<file path="src/rtl/atm_txn_scheduler.sv">
// Round-robin arbiter and atomic transaction engine over a three-entry balance table.
// Every transaction takes IDLE -> LOOKUP -> EXEC -> RESP, so one completes every four cycles.
module atm_txn_scheduler #(
    parameter int N_TERM = 4,
    parameter int ACCT_W = 12,
    parameter int BAL_W  = 12,
    parameter int AMT_W  = 6
) (
    input  logic                       clk,
    input  logic                       rst,
    input  logic [N_TERM-1:0]          req,
    input  logic [3*N_TERM-1:0]        op,
    input  logic [ACCT_W*N_TERM-1:0]   acct,
    input  logic [ACCT_W*N_TERM-1:0]   dst,
    input  logic [AMT_W*N_TERM-1:0]    amount,
    output logic [N_TERM-1:0]          grant,
    output logic [N_TERM-1:0]          done,
    output logic                       busy,
    output logic [2:0]                 rsp_status,
    output logic [BAL_W-1:0]           rsp_balance,
    output logic [BAL_W-1:0]           rsp_dst_balance
);

    localparam int PTR_W  = (N_TERM > 1) ? $clog2(N_TERM) : 1;
    localparam int N_ACCT = 3;

    localparam logic [2:0] OP_DEP = 3'd0;
    localparam logic [2:0] OP_WDR = 3'd1;
    localparam logic [2:0] OP_QRY = 3'd2;
    localparam logic [2:0] OP_XFR = 3'd3;

    localparam logic [2:0] ST_OK       = 3'd0;
    localparam logic [2:0] ST_BAD_ACCT = 3'd1;
    localparam logic [2:0] ST_BAD_DST  = 3'd2;
    localparam logic [2:0] ST_NSF      = 3'd3;
    localparam logic [2:0] ST_OVF      = 3'd4;
    localparam logic [2:0] ST_BAD_OP   = 3'd5;

    typedef enum logic [1:0] {
        S_IDLE,
        S_LOOKUP,
        S_EXEC,
        S_RESP
    } state_t;

    function automatic logic [ACCT_W-1:0] acct_num(input int k);
        case (k)
            0:       acct_num = ACCT_W'(32'h123);
            1:       acct_num = ACCT_W'(32'h456);
            default: acct_num = ACCT_W'(32'h789);
        endcase
    endfunction

    function automatic logic [BAL_W-1:0] bal_rst(input int k);
        case (k)
            0:       bal_rst = BAL_W'(32'h457);
            1:       bal_rst = BAL_W'(32'h8AE);
            default: bal_rst = BAL_W'(32'hD05);
        endcase
    endfunction

    state_t              state_q, state_d;
    logic [PTR_W-1:0]    ptr_q, ptr_d;
    logic [PTR_W-1:0]    win_q, win_d;
    logic [2:0]          op_q, op_d;
    logic [ACCT_W-1:0]   acct_q, acct_d;
    logic [ACCT_W-1:0]   dst_q, dst_d;
    logic [AMT_W-1:0]    amt_q, amt_d;
    logic                src_hit_q, src_hit_d;
    logic                dst_hit_q, dst_hit_d;
    logic [1:0]          src_idx_q, src_idx_d;
    logic [1:0]          dst_idx_q, dst_idx_d;
    logic [BAL_W-1:0]    bal_q [N_ACCT];
    logic [BAL_W-1:0]    bal_d [N_ACCT];
    logic [2:0]          rsp_status_q, rsp_status_d;
    logic [BAL_W-1:0]    rsp_bal_q, rsp_bal_d;
    logic [BAL_W-1:0]    rsp_dbal_q, rsp_dbal_d;

    logic [2:0]          op_arr   [N_TERM];
    logic [ACCT_W-1:0]   acct_arr [N_TERM];
    logic [ACCT_W-1:0]   dst_arr  [N_TERM];
    logic [AMT_W-1:0]    amt_arr  [N_TERM];
    logic [PTR_W:0]      cand_sum [N_TERM];
    logic [PTR_W-1:0]    cand_idx [N_TERM];
    logic [N_TERM-1:0]   cand_req;
    logic                arb_found;
    logic [PTR_W-1:0]    arb_idx;

    logic [N_ACCT-1:0]   src_match, dst_match;

    logic [BAL_W-1:0]    src_bal, dst_bal, amt_ext, new_src;
    logic [BAL_W:0]      sum_src, sum_dst;
    logic                is_dep, is_wdr, is_qry, is_xfr;
    logic [2:0]          exec_status;
    logic                exec_ok;

    // Candidate k is the k-th terminal at or after ptr, wrapping at N_TERM.
    for (genvar gi = 0; gi < N_TERM; gi++) begin : g_term
        assign op_arr[gi]   = op[3*gi +: 3];
        assign acct_arr[gi] = acct[ACCT_W*gi +: ACCT_W];
        assign dst_arr[gi]  = dst[ACCT_W*gi +: ACCT_W];
        assign amt_arr[gi]  = amount[AMT_W*gi +: AMT_W];
        assign cand_sum[gi] = {1'b0, ptr_q} + (PTR_W+1)'(gi);
        assign cand_idx[gi] = (cand_sum[gi] >= (PTR_W+1)'(N_TERM))
                            ? PTR_W'(cand_sum[gi] - (PTR_W+1)'(N_TERM))
                            : cand_sum[gi][PTR_W-1:0];
        assign cand_req[gi] = req[cand_idx[gi]];
        assign grant[gi]    = busy && (win_q == PTR_W'(gi));
        assign done[gi]     = (state_q == S_RESP) && (win_q == PTR_W'(gi));
    end

    for (genvar gi = 0; gi < N_ACCT; gi++) begin : g_match
        assign src_match[gi] = (acct_q == acct_num(gi));
        assign dst_match[gi] = (dst_q == acct_num(gi));
    end

    assign busy            = (state_q != S_IDLE);
    assign rsp_status      = rsp_status_q;
    assign rsp_balance     = rsp_bal_q;
    assign rsp_dst_balance = rsp_dbal_q;
    assign amt_ext         = BAL_W'(amt_q);

    always_comb begin
        arb_found = |cand_req;
        arb_idx   = '0;
        for (int k = N_TERM - 1; k >= 0; k--) begin
            if (cand_req[k]) arb_idx = cand_idx[k];
        end
    end

    // EXEC datapath: sums are one bit wider so overflow is seen instead of wrapping.
    always_comb begin
        src_bal = '0;
        dst_bal = '0;
        for (int k = 0; k < N_ACCT; k++) begin
            if (src_idx_q == 2'(k)) src_bal = bal_q[k];
            if (dst_idx_q == 2'(k)) dst_bal = bal_q[k];
        end
        sum_src = {1'b0, src_bal} + {1'b0, amt_ext};
        sum_dst = {1'b0, dst_bal} + {1'b0, amt_ext};
        is_dep  = (op_q == OP_DEP);
        is_wdr  = (op_q == OP_WDR);
        is_qry  = (op_q == OP_QRY);
        is_xfr  = (op_q == OP_XFR);

        new_src = src_bal;
        if (is_dep)               new_src = sum_src[BAL_W-1:0];
        else if (is_wdr || is_xfr) new_src = src_bal - amt_ext;

        exec_status = ST_OK;
        if (op_q[2] || (!is_qry && (amt_q == '0)))
            exec_status = ST_BAD_OP;
        else if (!src_hit_q)
            exec_status = ST_BAD_ACCT;
        else if (is_xfr && (!dst_hit_q || (dst_idx_q == src_idx_q)))
            exec_status = ST_BAD_DST;
        else if ((is_wdr || is_xfr) && (amt_ext > src_bal))
            exec_status = ST_NSF;
        else if ((is_dep && sum_src[BAL_W]) || (is_xfr && sum_dst[BAL_W]))
            exec_status = ST_OVF;
        exec_ok = (exec_status == ST_OK);
    end

    always_comb begin
        state_d      = state_q;
        ptr_d        = ptr_q;
        win_d        = win_q;
        op_d         = op_q;
        acct_d       = acct_q;
        dst_d        = dst_q;
        amt_d        = amt_q;
        src_hit_d    = src_hit_q;
        dst_hit_d    = dst_hit_q;
        src_idx_d    = src_idx_q;
        dst_idx_d    = dst_idx_q;
        rsp_status_d = rsp_status_q;
        rsp_bal_d    = rsp_bal_q;
        rsp_dbal_d   = rsp_dbal_q;
        for (int k = 0; k < N_ACCT; k++) bal_d[k] = bal_q[k];

        case (state_q)
            S_IDLE: begin
                if (arb_found) begin
                    win_d   = arb_idx;
                    op_d    = op_arr[arb_idx];
                    acct_d  = acct_arr[arb_idx];
                    dst_d   = dst_arr[arb_idx];
                    amt_d   = amt_arr[arb_idx];
                    state_d = S_LOOKUP;
                end
            end
            S_LOOKUP: begin
                src_hit_d = |src_match;
                dst_hit_d = |dst_match;
                src_idx_d = '0;
                dst_idx_d = '0;
                for (int k = 0; k < N_ACCT; k++) begin
                    if (src_match[k]) src_idx_d = 2'(k);
                    if (dst_match[k]) dst_idx_d = 2'(k);
                end
                state_d = S_EXEC;
            end
            S_EXEC: begin
                rsp_status_d = exec_status;
                rsp_bal_d    = exec_ok ? new_src : (src_hit_q ? src_bal : '0);
                rsp_dbal_d   = (exec_ok && is_xfr) ? sum_dst[BAL_W-1:0] : '0;
                if (exec_ok) begin
                    for (int k = 0; k < N_ACCT; k++) begin
                        if ((src_idx_q == 2'(k)) && !is_qry) bal_d[k] = new_src;
                        if ((dst_idx_q == 2'(k)) && is_xfr)  bal_d[k] = sum_dst[BAL_W-1:0];
                    end
                end
                state_d = S_RESP;
            end
            S_RESP: begin
                ptr_d   = (win_q == PTR_W'(N_TERM - 1)) ? '0 : win_q + PTR_W'(1);
                state_d = S_IDLE;
            end
            default: state_d = S_IDLE;
        endcase
    end

    always_ff @(posedge clk or posedge rst) begin
        if (rst) begin
            state_q      <= S_IDLE;
            ptr_q        <= '0;
            win_q        <= '0;
            op_q         <= '0;
            acct_q       <= '0;
            dst_q        <= '0;
            amt_q        <= '0;
            src_hit_q    <= 1'b0;
            dst_hit_q    <= 1'b0;
            src_idx_q    <= '0;
            dst_idx_q    <= '0;
            rsp_status_q <= '0;
            rsp_bal_q    <= '0;
            rsp_dbal_q   <= '0;
            for (int k = 0; k < N_ACCT; k++) bal_q[k] <= bal_rst(k);
        end else begin
            state_q      <= state_d;
            ptr_q        <= ptr_d;
            win_q        <= win_d;
            op_q         <= op_d;
            acct_q       <= acct_d;
            dst_q        <= dst_d;
            amt_q        <= amt_d;
            src_hit_q    <= src_hit_d;
            dst_hit_q    <= dst_hit_d;
            src_idx_q    <= src_idx_d;
            dst_idx_q    <= dst_idx_d;
            rsp_status_q <= rsp_status_d;
            rsp_bal_q    <= rsp_bal_d;
            rsp_dbal_q   <= rsp_dbal_d;
            for (int k = 0; k < N_ACCT; k++) bal_q[k] <= bal_d[k];
        end
    end

endmodule

</file>
<file path="config.mk">
export PLATFORM = asap7
export DESIGN_NAME = atm_txn_scheduler
export DESIGN_NICKNAME = d
export VERILOG_FILES = /design/src/rtl/atm_txn_scheduler.sv
export SDC_FILE = /design/constraint.sdc
export NUM_CORES = 1
export LEC_CHECK = 0
export ABC_AREA = 1
export BUFFER_PORTS_ARGS = -buffer_cell BUFx2_ASAP7_75t_R
export CAP_MARGIN = 20
export CELL_PAD_IN_SITES_DETAIL_PLACEMENT = 2
export CELL_PAD_IN_SITES_GLOBAL_PLACEMENT = 2
export CORE_UTILIZATION = 40
export CORNER = TC
export DETAILED_ROUTE_END_ITERATION = 10
export MAX_ROUTING_LAYER = M5
export PLACE_DENSITY_LB_ADDON = 0.2
export SYNTH_ARGS = -nofsm -noshare
export SYNTH_HDL_FRONTEND = slang
export SYNTH_SLANG_ARGS = --single-unit
</file>
<file path="constraint.sdc">
# times in ps, capacitances in fF
create_clock -name clk -period 1370 [get_ports clk]
set_input_delay 68.5 -clock clk [delete_from_list [all_inputs] [get_ports clk]]
set_output_delay 68.5 -clock clk [all_outputs]
set_load 3 [all_outputs]
</file>
After elaboration in Yosys (flattened, before gate mapping)
Cells that the tools add are included.
{"block": "totals", "elab_cells": 161, "in_bits": 138, "register_bits": 108}
{"block": "op_classes", "add_sub_neg": 11, "n_bitwise": 1, "eq_ne": 21, "n_mux": 57, "order_cmp": 10, "n_reduce_logical": 44}
{"cell": "2-to-1 mux 12 bit", "count": 21}
{"cell": "binary-select mux 12 bit (select 2 bit)", "count": 2}
{"cell": "equality test 12 x 11 -> 1 bit, second input constant", "count": 4}
{"cell": "adder 12 x 6 -> 13 bit", "count": 2}
{"cell": "equality test 12 x 9 -> 1 bit, second input constant", "count": 2}
{"cell": "2-to-1 mux 2 bit", "count": 12}
{"cell": "2-to-1 mux 3 bit", "count": 7}
{"cell": "logical AND 1 bit", "count": 20}
{"cell": "binary-select mux 6 bit (select 2 bit)", "count": 1}
{"cell": "equality test 2 bit, second input constant", "count": 6}
{"cell": ">= comparator 3 bit, second input constant", "count": 4}
{"cell": "greater-than comparator 6 x 12 -> 1 bit", "count": 1}
{"cell": "< comparator 2 x 3 -> 1 bit, second input constant", "count": 4}
{"cell": "2-to-1 mux 6 bit", "count": 2}
{"cell": "subtractor 12 x 6 -> 12 bit", "count": 1}
{"cell": "AND reduction 3 bit", "count": 3}
{"cell": "binary-select mux 1 bit (select 2 bit)", "count": 4}
{"cell": "equality test 2 x 1 -> 1 bit, second input constant", "count": 4}
{"cell": "zero test 2 bit", "count": 4}
{"cell": "case mux 2 bit (4 select lines)", "count": 1}
{"cell": "nonzero test 2 bit", "count": 4}
{"cell": "subtractor 2 x 1 -> 2 bit, second input constant", "count": 4}
{"cell": "adder 2 x 2 -> 3 bit, second input constant", "count": 2}
{"cell": "binary-select mux 3 bit (select 2 bit)", "count": 1}
{"cell": "other kinds (16)", "count": 28}

Logic depth before layout (Yosys ltp)
Gate-level depths: netlist of run 1.
{"block": "logic_depth", "word_depth": 15, "depth_mapped": 20}

Least setup slack after synthesis of run 1
Ideal clock, no wire load.
{"block": "synth_timing", "path_type": "register -> register", "startpoint": "register src_idx_q[1]", "endpoint": "register bal_q[26] (netlist bit)", "path_buffers": 3, "setup_time_ps": 22.1, "path_stages_with_launch": 20, "path_slack_ps": 865.7, "required_ps": 1347.9, "arrival_time_ps": 482.2, "path_cell_list": "DFFASRHQNx1 BUFx6f NAND2x2 INVx2 NAND2x1 AND2x2 INVx1 FAx1 AOI21x1 OAI21x1 NOR2x1 OAI21x1 INVx1 NAND2x1 NOR3x2 NAND2x2 BUFx6f BUFx12f OAI21x1 NAND2x2"}
{"block": "synth_via", "elab_chain_cells": 14, "word_cells_on_any_way": 28}
{"element": "start: declaration", "line": "71", "text": "logic [1:0] src_idx_q, src_idx_d;"}
{"element": "start signal: assignment", "line": "250", "text": "src_idx_q <= src_idx_d;"}
{"element": "zero test 2 bit", "line": "136, 209"}
{"element": "2-to-1 mux 12 bit (3 in series)", "line": "136", "text": "if (src_idx_q == 2'(k)) src_bal = bal_q[k];"}
{"element": "adder 12 x 6 -> 13 bit", "line": "139", "text": "sum_src = {1'b0, src_bal} + {1'b0, amt_ext};"}
{"element": "logical AND 1 bit", "line": "159", "text": "else if ((is_dep && sum_src[BAL_W]) || (is_xfr && sum_dst[BAL_W]))"}
{"element": "logical OR 1 bit", "line": "159"}
{"element": "2-to-1 mux 3 bit", "line": "159"}
{"element": "2-to-1 mux 3 bit", "line": "157", "text": "else if ((is_wdr || is_xfr) && (amt_ext > src_bal))"}
{"element": "2-to-1 mux 3 bit", "line": "155", "text": "else if (is_xfr && (!dst_hit_q || (dst_idx_q == src_idx_q)))"}
{"element": "2-to-1 mux 3 bit", "line": "153", "text": "else if (!src_hit_q)"}
{"element": "2-to-1 mux 3 bit", "line": "151", "text": "if (op_q[2] || (!is_qry && (amt_q == '0)))"}
{"element": "zero test 3 bit", "line": "161", "text": "exec_ok = (exec_status == ST_OK);"}
{"element": "AND reduction 3 bit (no source line)"}
{"element": "end: declaration", "line": "73", "text": "logic [BAL_W-1:0] bal_q [N_ACCT];"}
Parallel ways exist; a longest one is shown, timed or not. The select of a mux whose other input is x is not followed.
A chain may end at the register's enable or synchronous reset.

Worst setup path in the final report of run 1
{"block": "layout_timing", "startpoint": "register dst_idx_q[0]", "endpoint": "register bal_q[17] (netlist bit)"}
{"block": "layout_via", "elab_chain_cells": 14, "word_cells_on_any_way": 22}
{"element": "start: declaration", "line": "72", "text": "logic [1:0] dst_idx_q, dst_idx_d;"}
{"element": "start signal: assignment", "line": "251", "text": "dst_idx_q <= dst_idx_d;"}
{"element": "zero test 2 bit", "line": "137", "text": "if (dst_idx_q == 2'(k)) dst_bal = bal_q[k];"}
{"element": "2-to-1 mux 12 bit (3 in series)", "line": "137"}
{"element": "adder 12 x 6 -> 13 bit", "line": "140", "text": "sum_dst = {1'b0, dst_bal} + {1'b0, amt_ext};"}
{"element": "logical AND 1 bit", "line": "159"}
{"element": "logical OR 1 bit", "line": "159"}
{"element": "2-to-1 mux 3 bit", "line": "159"}
{"element": "2-to-1 mux 3 bit", "line": "157"}
{"element": "2-to-1 mux 3 bit", "line": "155"}
{"element": "2-to-1 mux 3 bit", "line": "153"}
{"element": "2-to-1 mux 3 bit", "line": "151"}
{"element": "zero test 3 bit", "line": "161"}
{"element": "AND reduction 3 bit (no source line)"}
Parallel ways exist; a longest one is shown, timed or not.

==> results.py, run 1 <==
metrics = {
    "outcome": {
        "status": "completed",
    },
    "final_layout": {
        "final_nets": 1624,
        "num-fill-cells": 2567,
        "antennaDiodeCount": 0,
        "multi_input_area_sq_um": 94.4,
        "drive_gt1_frac": 0.258,
        "syn_to_final_growth_pct": 12.3,
        "regArea_sq_um": 40.9,
        "fin_area_sq_um": 168,
    },
    "timing": {
        "grt_setup_unrepaired": "no",
        "fmax_mhz": 1340,
        "finalHoldViolations": 0,
        "setup_tns_ps": 0,
        "worst_slew_margin_rel": 0.266,
        "fin_skew_ps": 6.12,
        "worstMarginPinSlew_ps": 235,
        "drv_slew": 0,
        "setup_viol": 0,
        "layout_min_cycle_time_ps": 744,
        "finalCritPeriodShare": 0.543,
    },
    "critical_path": {
        "reg2reg_slack_ps": 626,
        "slowest_stage": "DFFASRHQNx1",
        "setup.worst_path.start": "dst_idx_q[0]",
        "path_cells": "INVx1 -> NOR2x1 -> AOI221x1 -> NOR2x1 -> FAx1 -> AND2x2 -> INVx1 -> OAI21x1 -> AOI21x1 -> AOI21x1 -> NOR3x1 -> INVx1 -> OAI21x1 -> NOR3x2 -> NAND2x2 -> BUFx3 -> OAI21x1 -> NAND2x2",
        "crit_type": "reg -> reg",
        "max_stage_delay_ps": 124,
        "cp.required_ps": 1423,
        "cp_data_arrival_time_ps": 797,
        "reg2reg_from": "dst_idx_q[0]",
        "ff2ff_path_depth": 18,
        "timing.rr.end": "bal_q[17]",
        "cp-start-kind": "flop",
        "path_max_fanout": 47,
        "crit_path_end_kind": "flop",
    },
    "clock_tree": {
        "post_cts_resized": 0,
        "htreeDepth": 3,
        "cts_tree": "built",
        "numCtsBuffers": 9,
        "insertion_delay_ps": 73,
        "cts_hold_buf": 0,
        "clkSlewWorstSetupHoldPaths_ps": 33,
        "cts_setup_buffers": 0,
        "cts-root-buf": "BUFx4",
        "cts_sinks": 108,
        "clockBufferDepth": 2,
    },
    "drt": {
        "dr.pass1.iters": 4,
        "drc": 0,
        "drt_iter0_drc": 115,
        "wire_per_inst_um": 2.55,
        "via_per_inst": 7.04,
        "wl_m2_um": 1550,
        "vias": 11500,
        "routed_wl_um": 4160,
        "wl_m3_um": 2200,
        "drtAntennaViolNets": 0,
        "wl_m4_um": 292,
    },
    "global_routing": {
        "grt_max_degree": 70,
        "grt.total_usage": 0.146,
        "grt_pass1_vias": 11400,
        "gr-total-overflow": 0,
        "grt_pass1_wl_um": 6340,
    },
    "floorplanning": {
        "start_util": 0.405,
        "die_x_um": 21.4,
        "coreArea_sq_um": 371,
        "dieArea_sq_um": 456,
        "fp.dieH_um": 21.4,
        "io_pins": 174,
        "num_rows": 71,
    },
    "placed_design": {
        "portBuffers": 173,
        "post_dp_cell_area_sq_um": 166,
        "place_congestion": 0.706,
        "dp_hpwl_um": 3380,
    },
    "power": {
        "ir_worst_vdd_mv": 1.44,
        "power.density_nw_per_um2": 5430,
        "p_leak_uw": 0.117,
    },
    "synth": {
        "netlist_instances": 1242,
        "synth_seq_cells": 108,
        "synth_warnings": 1,
        "ys_seq_area_frac": 0.273,
        "syn_avg_cell_area_sq_um": 0.121,
        "ys_types": 40,
        "synthesis.area_sq_um": 150,
    },
    "run": {
        "maxCapViolations": 0,
    },
    "hold_path": {
        "hp-class": "in -> async",
    },
}
==> cell usage after synthesis (all sizes together) <==
library cell / count / share of area
NOR2: 119 / 0.071
NAND3: 23 / 0.025
AND3: 25 / 0.015
AND2: 44 / 0.026
AOI21: 48 / 0.037
INV: 199 / 0.059
AOI211: 3 / 0.0035
AO32: 11 / 0.0086
AOI22: 7 / 0.0068
XOR2: 17 / 0.018
XNOR2: 4 / 0.0043
AND4: 6 / 0.0041
NOR3: 15 / 0.020
NAND2: 235 / 0.16
AND5: 6 / 0.0047
AO221: 4 / 0.0039
BUF: 61 / 0.038
AO21: 83 / 0.048
OA211: 28 / 0.022
OR4: 2 / 0.0014
OA21: 20 / 0.014
OAI22: 14 / 0.014
FA: 5 / 0.0068
TIEHI: 1 / 0.00029
DFFASRHQN: 108 / 0.27
AO22: 2 / 0.0018
OAI21: 136 / 0.11
AOI221: 3 / 0.0041
OR2: 2 / 0.0012
OR3: 11 / 0.0064
==> layout make-up <==
cell class	instances	area share
sequential	108	0.243
clock buffer	11	0.00693
multi-input combinational	873	0.560
timing repair buffer	182	0.0796
tap	142	0.0246
clock inverter	5	0.00450
inverter	199	0.0527
tie	108	0.0281
==> layout by cell type, fill, tap and decap left out, types with 3 or more instances in the layout <==
cell type,count
OR3x1,11
AND3x1,25
AND5x1,6
AOI221x1,3
AND4x1,6
AOI211x1,3
BUFx4,9
BUFx3,9
INVx1,189
AO21x1,83
TIEHIx1,108
XOR2x2,17
NAND3x1,22
AOI21x1,48
NAND2x1,185
OAI22x1,14
AOI22x1,7
NOR2x2,5
OA211x2,28
AO32x1,11
FAx1,5
BUFx2,174
DFFASRHQNx1,108
AO221x1,4
INVx2,8
OAI21x1,136
AND2x2,44
NAND2x2,50
NOR3x2,4
OA21x2,20
NOR3x1,11
NOR2x1,114
XNOR2x2,4
==> logic make-up (layout without fill, tap and decap cells) <==
group,count (synthesis),in the layout,share of synthesized area
simple gates,488,488,0.331
compound gates,359,359,0.269
buf+inv,260,397,0.0972
flops,108,108,0.273
xor+xnor,21,21,0.0225
fa+ha+maj,5,5,0.00681
other cells,1,108,0.000292
==> layer usage <==
metal  GRT usage  share of wire  vias to the layer above
M4        0.0360          0.070                      101
M2         0.234           0.37                     6540
M3         0.248           0.53                      446
M7             -              0                        -
M6             -              0                        0
M5        0.0232          0.027                        0
M1             -              -                     4381
==> critical path: cells and delay by family, from the launching register on <==
family,cells,cell delay [ps]
flops,1,124
simple gates,7,227
compound gates,6,154
buf+inv,4,139
fa+ha+maj,1,31
==> power by group <==
group / switching (uW) / total, uW / internal, uW / leakage, uW
registers: 40.8 / 168 / 127 / 0.0172
logic: 439 / 695 / 256 / 0.0979
clock network: 34.2 / 51.8 / 17.6 / 0.00207
total: 514 / 915 / 400 / 0.117
==> flip-flops by register name (all words and copies together) (netlist names), 3 cells and up <==
name	flops
dst_q	12
acct_q	12
rsp_balance	12
rsp_dst_balance	12
rsp_status	3
amt_q	6
op_q	3
bal_q	36
==> metrics by stage <==
stage                     std cells  total power (uW)  setup WS (ps)   util  hold slack [ps]
after global routing           1628               957            598  0.454             8.03
final                          1628               915            626  0.454             14.7
after detailed placement       1612               868            648  0.449             57.8
after CTS                      1628               920            645  0.454             15.6
after floorplan                1349               779            862      -             55.7
after global placement         1612               860            662  0.449             58.7
==> worst max path at each step <==
stage	endpoint
3_3_place_gp	bal_q[17]
5_1_grt	bal_q[17]
6_report	bal_q[17]
3_5_place_dp	bal_q[29]
2_1_floorplan	bal_q[0]
4_1_cts	bal_q[29]
Note: power is estimated with default switching activity, not from simulation.
==> run 2: changes to the inputs <==
--- a/config.mk
+++ b/config.mk
@@ -10,7 +10,7 @@
 export CAP_MARGIN = 20
 export CELL_PAD_IN_SITES_DETAIL_PLACEMENT = 2
 export CELL_PAD_IN_SITES_GLOBAL_PLACEMENT = 2
-export CORE_UTILIZATION = 40
+export CORE_UTILIZATION = 38
 export CORNER = TC
 export DETAILED_ROUTE_END_ITERATION = 10
 export MAX_ROUTING_LAYER = M5
==> constraint.sdc (replaced) <==
# times in ps, capacitances in fF
create_clock -name clk -period 753 [get_ports clk]
set_input_delay 37.65 -clock clk [delete_from_list [all_inputs] [get_ports clk]]
set_output_delay 37.65 -clock clk [all_outputs]
set_load 3 [all_outputs]
==> run 2 against run 1 <==
- clock power grew 84%
- combinational power grew 91%
- critical endpoint is now bal_q[23]
- final area grew 3.6%
- highest routed layer unchanged
- fmax grew 11%
- critical path type unchanged
- sequential power grew 79%
- first-iteration DRC count grew 50%
- sequential share of layout area shrank 0.85 points
==> results.py, run 2 (synthesis gave the netlist of run 1 again) <==
metrics = {
    "clock_tree": {
        "clockBufferDepth": 2,
        "cts_sinks": 108,
        "clkSlewWorstSetupHoldPaths_ps": 33,
        "numCtsBuffers": 9,
        "htreeDepth": 3,
        "insertion_delay_ps": 74,
        "cts_setup_buffers": 0,
        "cts-root-buf": "BUFx4",
        "cts_tree": "built",
    },
    "global_routing": {
        "grt_pass1_vias": 11800,
        "grt.total_usage": 0.145,
        "grt_max_degree": 101,
        "gr-total-overflow": 0,
        "grt_pass1_wl_um": 6640,
    },
    "drt": {
        "drc": 0,
        "wire_per_inst_um": 2.54,
        "dr.pass1.iters": 4,
        "via_per_inst": 6.96,
        "drt_iter0_drc": 172,
        "vias": 11900,
        "routed_wl_um": 4350,
        "drtAntennaViolNets": 0,
    },
    "power": {
        "internal_power_uw": 768,
        "p_switching_uw": 962,
        "clkPwrFrac": 0.055,
        "ir_worst_vdd_mv": 4.78,
        "netSwitchingFraction": 0.556,
        "power_frac_seq": 0.173,
        "p_leak_uw": 0.124,
        "pwr-share-comb": 0.771,
        "power.density_nw_per_um2": 9920,
    },
    "placed_design": {
        "post_dp_cell_area_sq_um": 168,
        "portBuffers": 173,
        "pre_cts_slack_ps": 86.6,
        "place_congestion": 0.684,
        "dp_hpwl_um": 3420,
        "place_inst": 1626,
    },
    "critical_path": {
        "cp.required_ps": 822,
        "path_cells": "NAND2x2 -> INVx2 -> NAND2x1 -> AND2x2 -> INVx1 -> FAx1 -> AOI21x1 -> OAI21x1 -> NOR2x1 -> OAI21x1 -> NOR2x1 -> NAND3x2 -> NOR3x2 -> NAND2x1 -> NAND2x2",
        "cp_data_arrival_time_ps": 737,
        "crit_type": "reg -> reg",
        "crit_path_end_kind": "flop",
        "path_max_fanout": 15,
        "slowest_stage": "DFFASRHQNx1",
        "critPathTopFamily": "simple AND/OR/NAND/NOR gates",
        "cp-start-kind": "flop",
        "max_stage_delay_ps": 116,
        "worst-path-buf-inv": 2,
    },
    "timing": {
        "grt_setup_unrepaired": "no",
        "layout_min_cycle_time_ps": 668,
        "drv_slew": 0,
        "fin_ws_ps": 85.4,
        "fmax_mhz": 1500,
        "setup_viol": 0,
        "finalCritPeriodShare": 0.887,
        "worst_slew_margin_rel": 0.243,
        "fin_skew_ps": 7.48,
        "worstMarginPinSlew_ps": 242,
        "whs_ps": 3.91,
        "finalHoldViolations": 0,
        "setup_tns_ps": 0,
    },
    "floorplanning": {
        "dieArea_sq_um": 478,
        "fp.dieH_um": 21.9,
        "coreArea_sq_um": 391,
        "num_rows": 73,
        "start_util": 0.384,
        "die_x_um": 21.9,
        "io_pins": 174,
    },
    "hold_path": {
        "hp-class": "in -> reg",
    },
    "final_layout": {
        "largest_register": "bal_q",
        "num-fill-cells": 2729,
        "finalNonFillerCells": 1709,
        "multi_input_area_sq_um": 94.4,
        "regArea_sq_um": 40.9,
        "antennaDiodeCount": 0,
        "final_nets": 1701,
        "syn_to_final_growth_pct": 16.4,
        "mostFrequentLayoutCells": "BUFx2, INVx1, NAND2x1",
        "largest_reg_flops": 36,
        "drive_gt1_frac": 0.294,
        "fin_area_sq_um": 174,
        "final_common_cell": "BUFx2",
    },
    "outcome": {
        "status": "completed",
    },
    "run": {
        "maxCapViolations": 0,
    },
}
-- run 2: changes by cell type in the layout (fill, tap and decap cells not counted) --
| cell | change |
|---|---|
| BUFx6f | +2 |
| CKINVDCx6p67 | -1 |
| BUFx2 | +67 |
| CKINVDCx8 | +1 |
| INVx6 | +1 |
| BUFx8 | -1 |
| BUFx3 | +8 |
| INVx3 | +1 |
| INVx4 | -1 |
| INVx5 | -1 |
| CKINVDCx5p33 | +1 |
-- run 2: per-stage QoR --
stage / utilization / total power (uW)
2_1_floorplan: - / 1420
3_3_place_gp: 0.429 / 1570
3_5_place_dp: 0.429 / 1590
4_1_cts: 0.446 / 1730
5_1_grt: 0.447 / 1810
6_report: 0.447 / 1730
-- run 2: path summary, 6_finish.rpt --
check                                         from            endpoint  slack [ps]  depth (start not counted)
worst min register to register  rsp_dst_balance[0]  rsp_dst_balance[0]          56                          1
worst max-delay path                  src_idx_q[1]           bal_q[23]          85                         15
min in group asynchronous                      rst  rsp_dst_balance[5]          12                          3
max in group asynchronous                      rst      rsp_balance[4]         576                          4
worst min-delay path                     amount[7]            amt_q[1]           4                          4
worst max register to register        src_idx_q[1]           bal_q[23]          85                         15
-- run 2: repair_timing --
action,in CTS,in global routing
hold buffers,65,2
hold endpoints to repair,30,2
gates resized for setup,0,0
-- run 2: layout make-up --
type                            instances  share of cell area
Clock buffer                           10             0.00568
Timing Repair Buffer                  259               0.110
Sequential cell                       108               0.235
Clock inverter                          6             0.00602
Multi-Input combinational cell        873               0.541
Tap cell                              146              0.0244
Inverter                              199              0.0509
Tie cell                              108              0.0271
-- run 2: power by group through the flow --
stage,combinational [uW],clock [uW],sequential [uW]
after floorplan,1140,0,280
after global placement,1270,0,304
after detailed placement,1280,0,305
after CTS,1340,97.4,300
after global routing,1400,102,305
final,1330,95.4,300
-- run 2: metal layers --
layer  track usage  wire [um]  vias to the layer above
M1               -          -                     4536
M6               -          0                        0
M7               -          0                        -
M4          0.0336        324                       83
M2           0.247       1710                     6792
M5          0.0190         77                        0
M3           0.238       2240                      482
-- run 2: worst min-delay path, cell delays in order --
cell	delay (ps)
BUFx2	15
AND2x2	19
OAI21x1	13
OAI21x1	10
==> run 3: changes to the inputs <==
--- a/config.mk
+++ b/config.mk
@@ -10,8 +10,9 @@
 export CAP_MARGIN = 20
 export CELL_PAD_IN_SITES_DETAIL_PLACEMENT = 2
 export CELL_PAD_IN_SITES_GLOBAL_PLACEMENT = 2
-export CORE_UTILIZATION = 38
+export CORE_UTILIZATION = 41
 export CORNER = TC
+export CTS_BUF_LIST = BUFx2_ASAP7_75t_R
 export DETAILED_ROUTE_END_ITERATION = 10
 export MAX_ROUTING_LAYER = M5
 export PLACE_DENSITY_LB_ADDON = 0.2
==> constraint.sdc (replaced) <==
# times in ps, capacitances in fF
create_clock -name clk -period 790 [get_ports clk]
set_input_delay 39.5 -clock clk [delete_from_list [all_inputs] [get_ports clk]]
set_output_delay 39.5 -clock clk [all_outputs]
set_load 3 [all_outputs]
==> run 3 against run 2 <==
- the run now ends with slew limit unresolved
- register-to-register slack improved by 30 ps
- non-clock buffer count rose by 23
- combinational power barely moved
- critical path depth did not move
- count of clock-buffer cells in the layout fell by 1
- clock skew rose by 3.2 ps
- first-iteration DRC count rose by 35%
- worst setup slack improved by 30 ps
- power fell by 2.4%
- fmax fell by 1.0%
- core utilization rose by 3.9 points
- die area fell by 6.7%
==> results.py, run 3 (synthesis gave the netlist of run 1 again) <==
metrics = {
    "power": {
        "p_leak_uw": 0.125,
        "power.density_nw_per_um2": 9650,
        "ir_worst_vdd_mv": 3.02,
    },
    "global_routing": {
        "grt_pass1_wl_um": 6890,
        "gr-total-overflow": 0,
        "grt.total_usage": 0.159,
        "grt_pass1_vias": 12100,
        "grt_max_degree": 109,
    },
    "clock_tree": {
        "cts_setup_buffers": 0,
        "cts_tree": "built",
        "cts-root-buf": "BUFx2",
        "cts_sinks": 108,
        "clkSlewWorstSetupHoldPaths_ps": 58,
        "numCtsBuffers": 9,
        "insertion_delay_ps": 84,
        "htreeDepth": 3,
        "clockBufferDepth": 2,
    },
    "timing": {
        "worstMarginPinSlew_ps": 510,
        "setup_viol": 0,
        "finalHoldViolations": 0,
        "finalCritPeriodShare": 0.854,
        "layout_min_cycle_time_ps": 674,
        "worst_slew_margin_rel": -0.593,
        "drv_slew": 56,
        "setup_tns_ps": 0,
        "grt_setup_unrepaired": "no",
        "fin_skew_ps": 10.7,
        "fmax_mhz": 1480,
    },
    "floorplanning": {
        "die_x_um": 21.1,
        "dieArea_sq_um": 446,
        "num_rows": 70,
        "io_pins": 174,
        "coreArea_sq_um": 360,
        "fp.dieH_um": 21.1,
        "start_util": 0.416,
    },
    "drt": {
        "wire_per_inst_um": 2.69,
        "routed_wl_um": 4640,
        "drtAntennaViolNets": 0,
        "vias": 12200,
        "drt_iter0_drc": 232,
        "drc": 0,
        "via_per_inst": 7.08,
        "dr.pass1.iters": 4,
    },
    "critical_path": {
        "reg2reg_from": "src_idx_q[1]",
        "crit_type": "reg -> reg",
        "setup.worst_path.start": "src_idx_q[1]",
        "path_max_fanout": 15,
        "max_stage_delay_ps": 119,
        "cp_data_arrival_time_ps": 758,
        "crit_path_end_kind": "flop",
        "critPathTopFamily": "simple AND/OR/NAND/NOR gates",
        "cp-start-kind": "flop",
        "path_cells": "NAND2x2 -> INVx2 -> NAND2x1 -> AND2x2 -> INVx1 -> FAx1 -> AOI21x1 -> OAI21x1 -> NOR2x1 -> OAI21x1 -> NOR2x1 -> NAND3x2 -> NOR3x2 -> NAND2x1 -> NAND2x2",
        "reg2reg_slack_ps": 116,
        "slowest_stage": "DFFASRHQNx1",
        "worst-path-buf-inv": 2,
        "cp.required_ps": 874,
    },
    "final_layout": {
        "num-fill-cells": 2638,
        "post-route-util": 0.486,
        "final_common_cell": "BUFx2",
        "multi_input_area_sq_um": 94.4,
        "largest_reg_flops": 36,
        "syn_to_final_growth_pct": 16.8,
        "finalNonFillerCells": 1725,
        "final_nets": 1724,
        "mostFrequentLayoutCells": "BUFx2, INVx1, NAND2x1",
        "largest_register": "bal_q",
        "antennaDiodeCount": 0,
        "regArea_sq_um": 40.9,
        "drive_gt1_frac": 0.304,
    },
    "placed_design": {
        "portBuffers": 173,
        "dp_hpwl_um": 3350,
        "place_congestion": 0.707,
        "place_inst": 1612,
    },
    "run": {
        "maxCapViolations": 0,
    },
    "outcome": {
        "status": "complete, but fails checks",
        "violations": "slew limit",
    },
    "hold_path": {
        "hp-class": "in -> async",
    },
}
==> run 3: layout make-up <==
class,instances,area share
clock buffers,9,0.00375
clock inverters,6,0.00292
inverters,199,0.0507
multi-input cells,873,0.539
flip-flops and latches,108,0.234
well taps,140,0.0233
tie cells,108,0.0270
repair buffers,282,0.119
==> run 3: worst min-delay path, stage by stage <==
cell and delay, ps:
BUFx2 15, BUFx2 17, BUFx2 19, INVx3 7, BUFx6f 36
==> run 3: layer usage <==
metal	GRT usage	share of wire	wire [um]	vias to the layer above
M7	-	0	0	-
M6	-	0	0	0
M5	0.0252	0.022	101	0
M4	0.0343	0.070	325	93
M3	0.279	0.55	2560	502
M2	0.251	0.36	1660	7037
M1	-	-	-	4580
==> run 3: through the flow <==
step | setup slack (ps) | hold slack, ps | total power [uW] | area, sq um
after floorplan | 286 | 55.7 | 1350 | 155
after global routing | 92.2 | 0.375 | 1750 | 175
after detailed placement | 127 | 57.8 | 1510 | 167
after CTS | 123 | 1.27 | 1670 | 175
final | 116 | 2.16 | 1690 | 175
after global placement | 137 | 57.8 | 1490 | 167
==> run 3: final timing paths <==
kind / end / depth (start not counted)
setup / recovery: bal_q[11] / 15
hold / removal: acct_q[9] / 5
setup reg to reg: bal_q[11] / 15
hold reg to reg: rsp_dst_balance[5] / 1
max in group asynchronous: bal_q[14] / 5
min in group clk: acct_q[7] / 5
==> run 3: timing repair <==
item / in CTS / in global routing
endpoints found under the hold margin: 42 / 3
hold buffers: 96 / 2
gates resized for setup: 0 / 0
setup endpoints to repair: 0 / 0
==> run 3: power breakdown <==
part,leakage [uW],internal [uW],total (uW),switching [uW]
Clock,0.00120,15.6,75.9,60.2
Sequential,0.0172,220,282,62.6
Combinational,0.106,514,1330,817
Total,0.125,749,1690,940
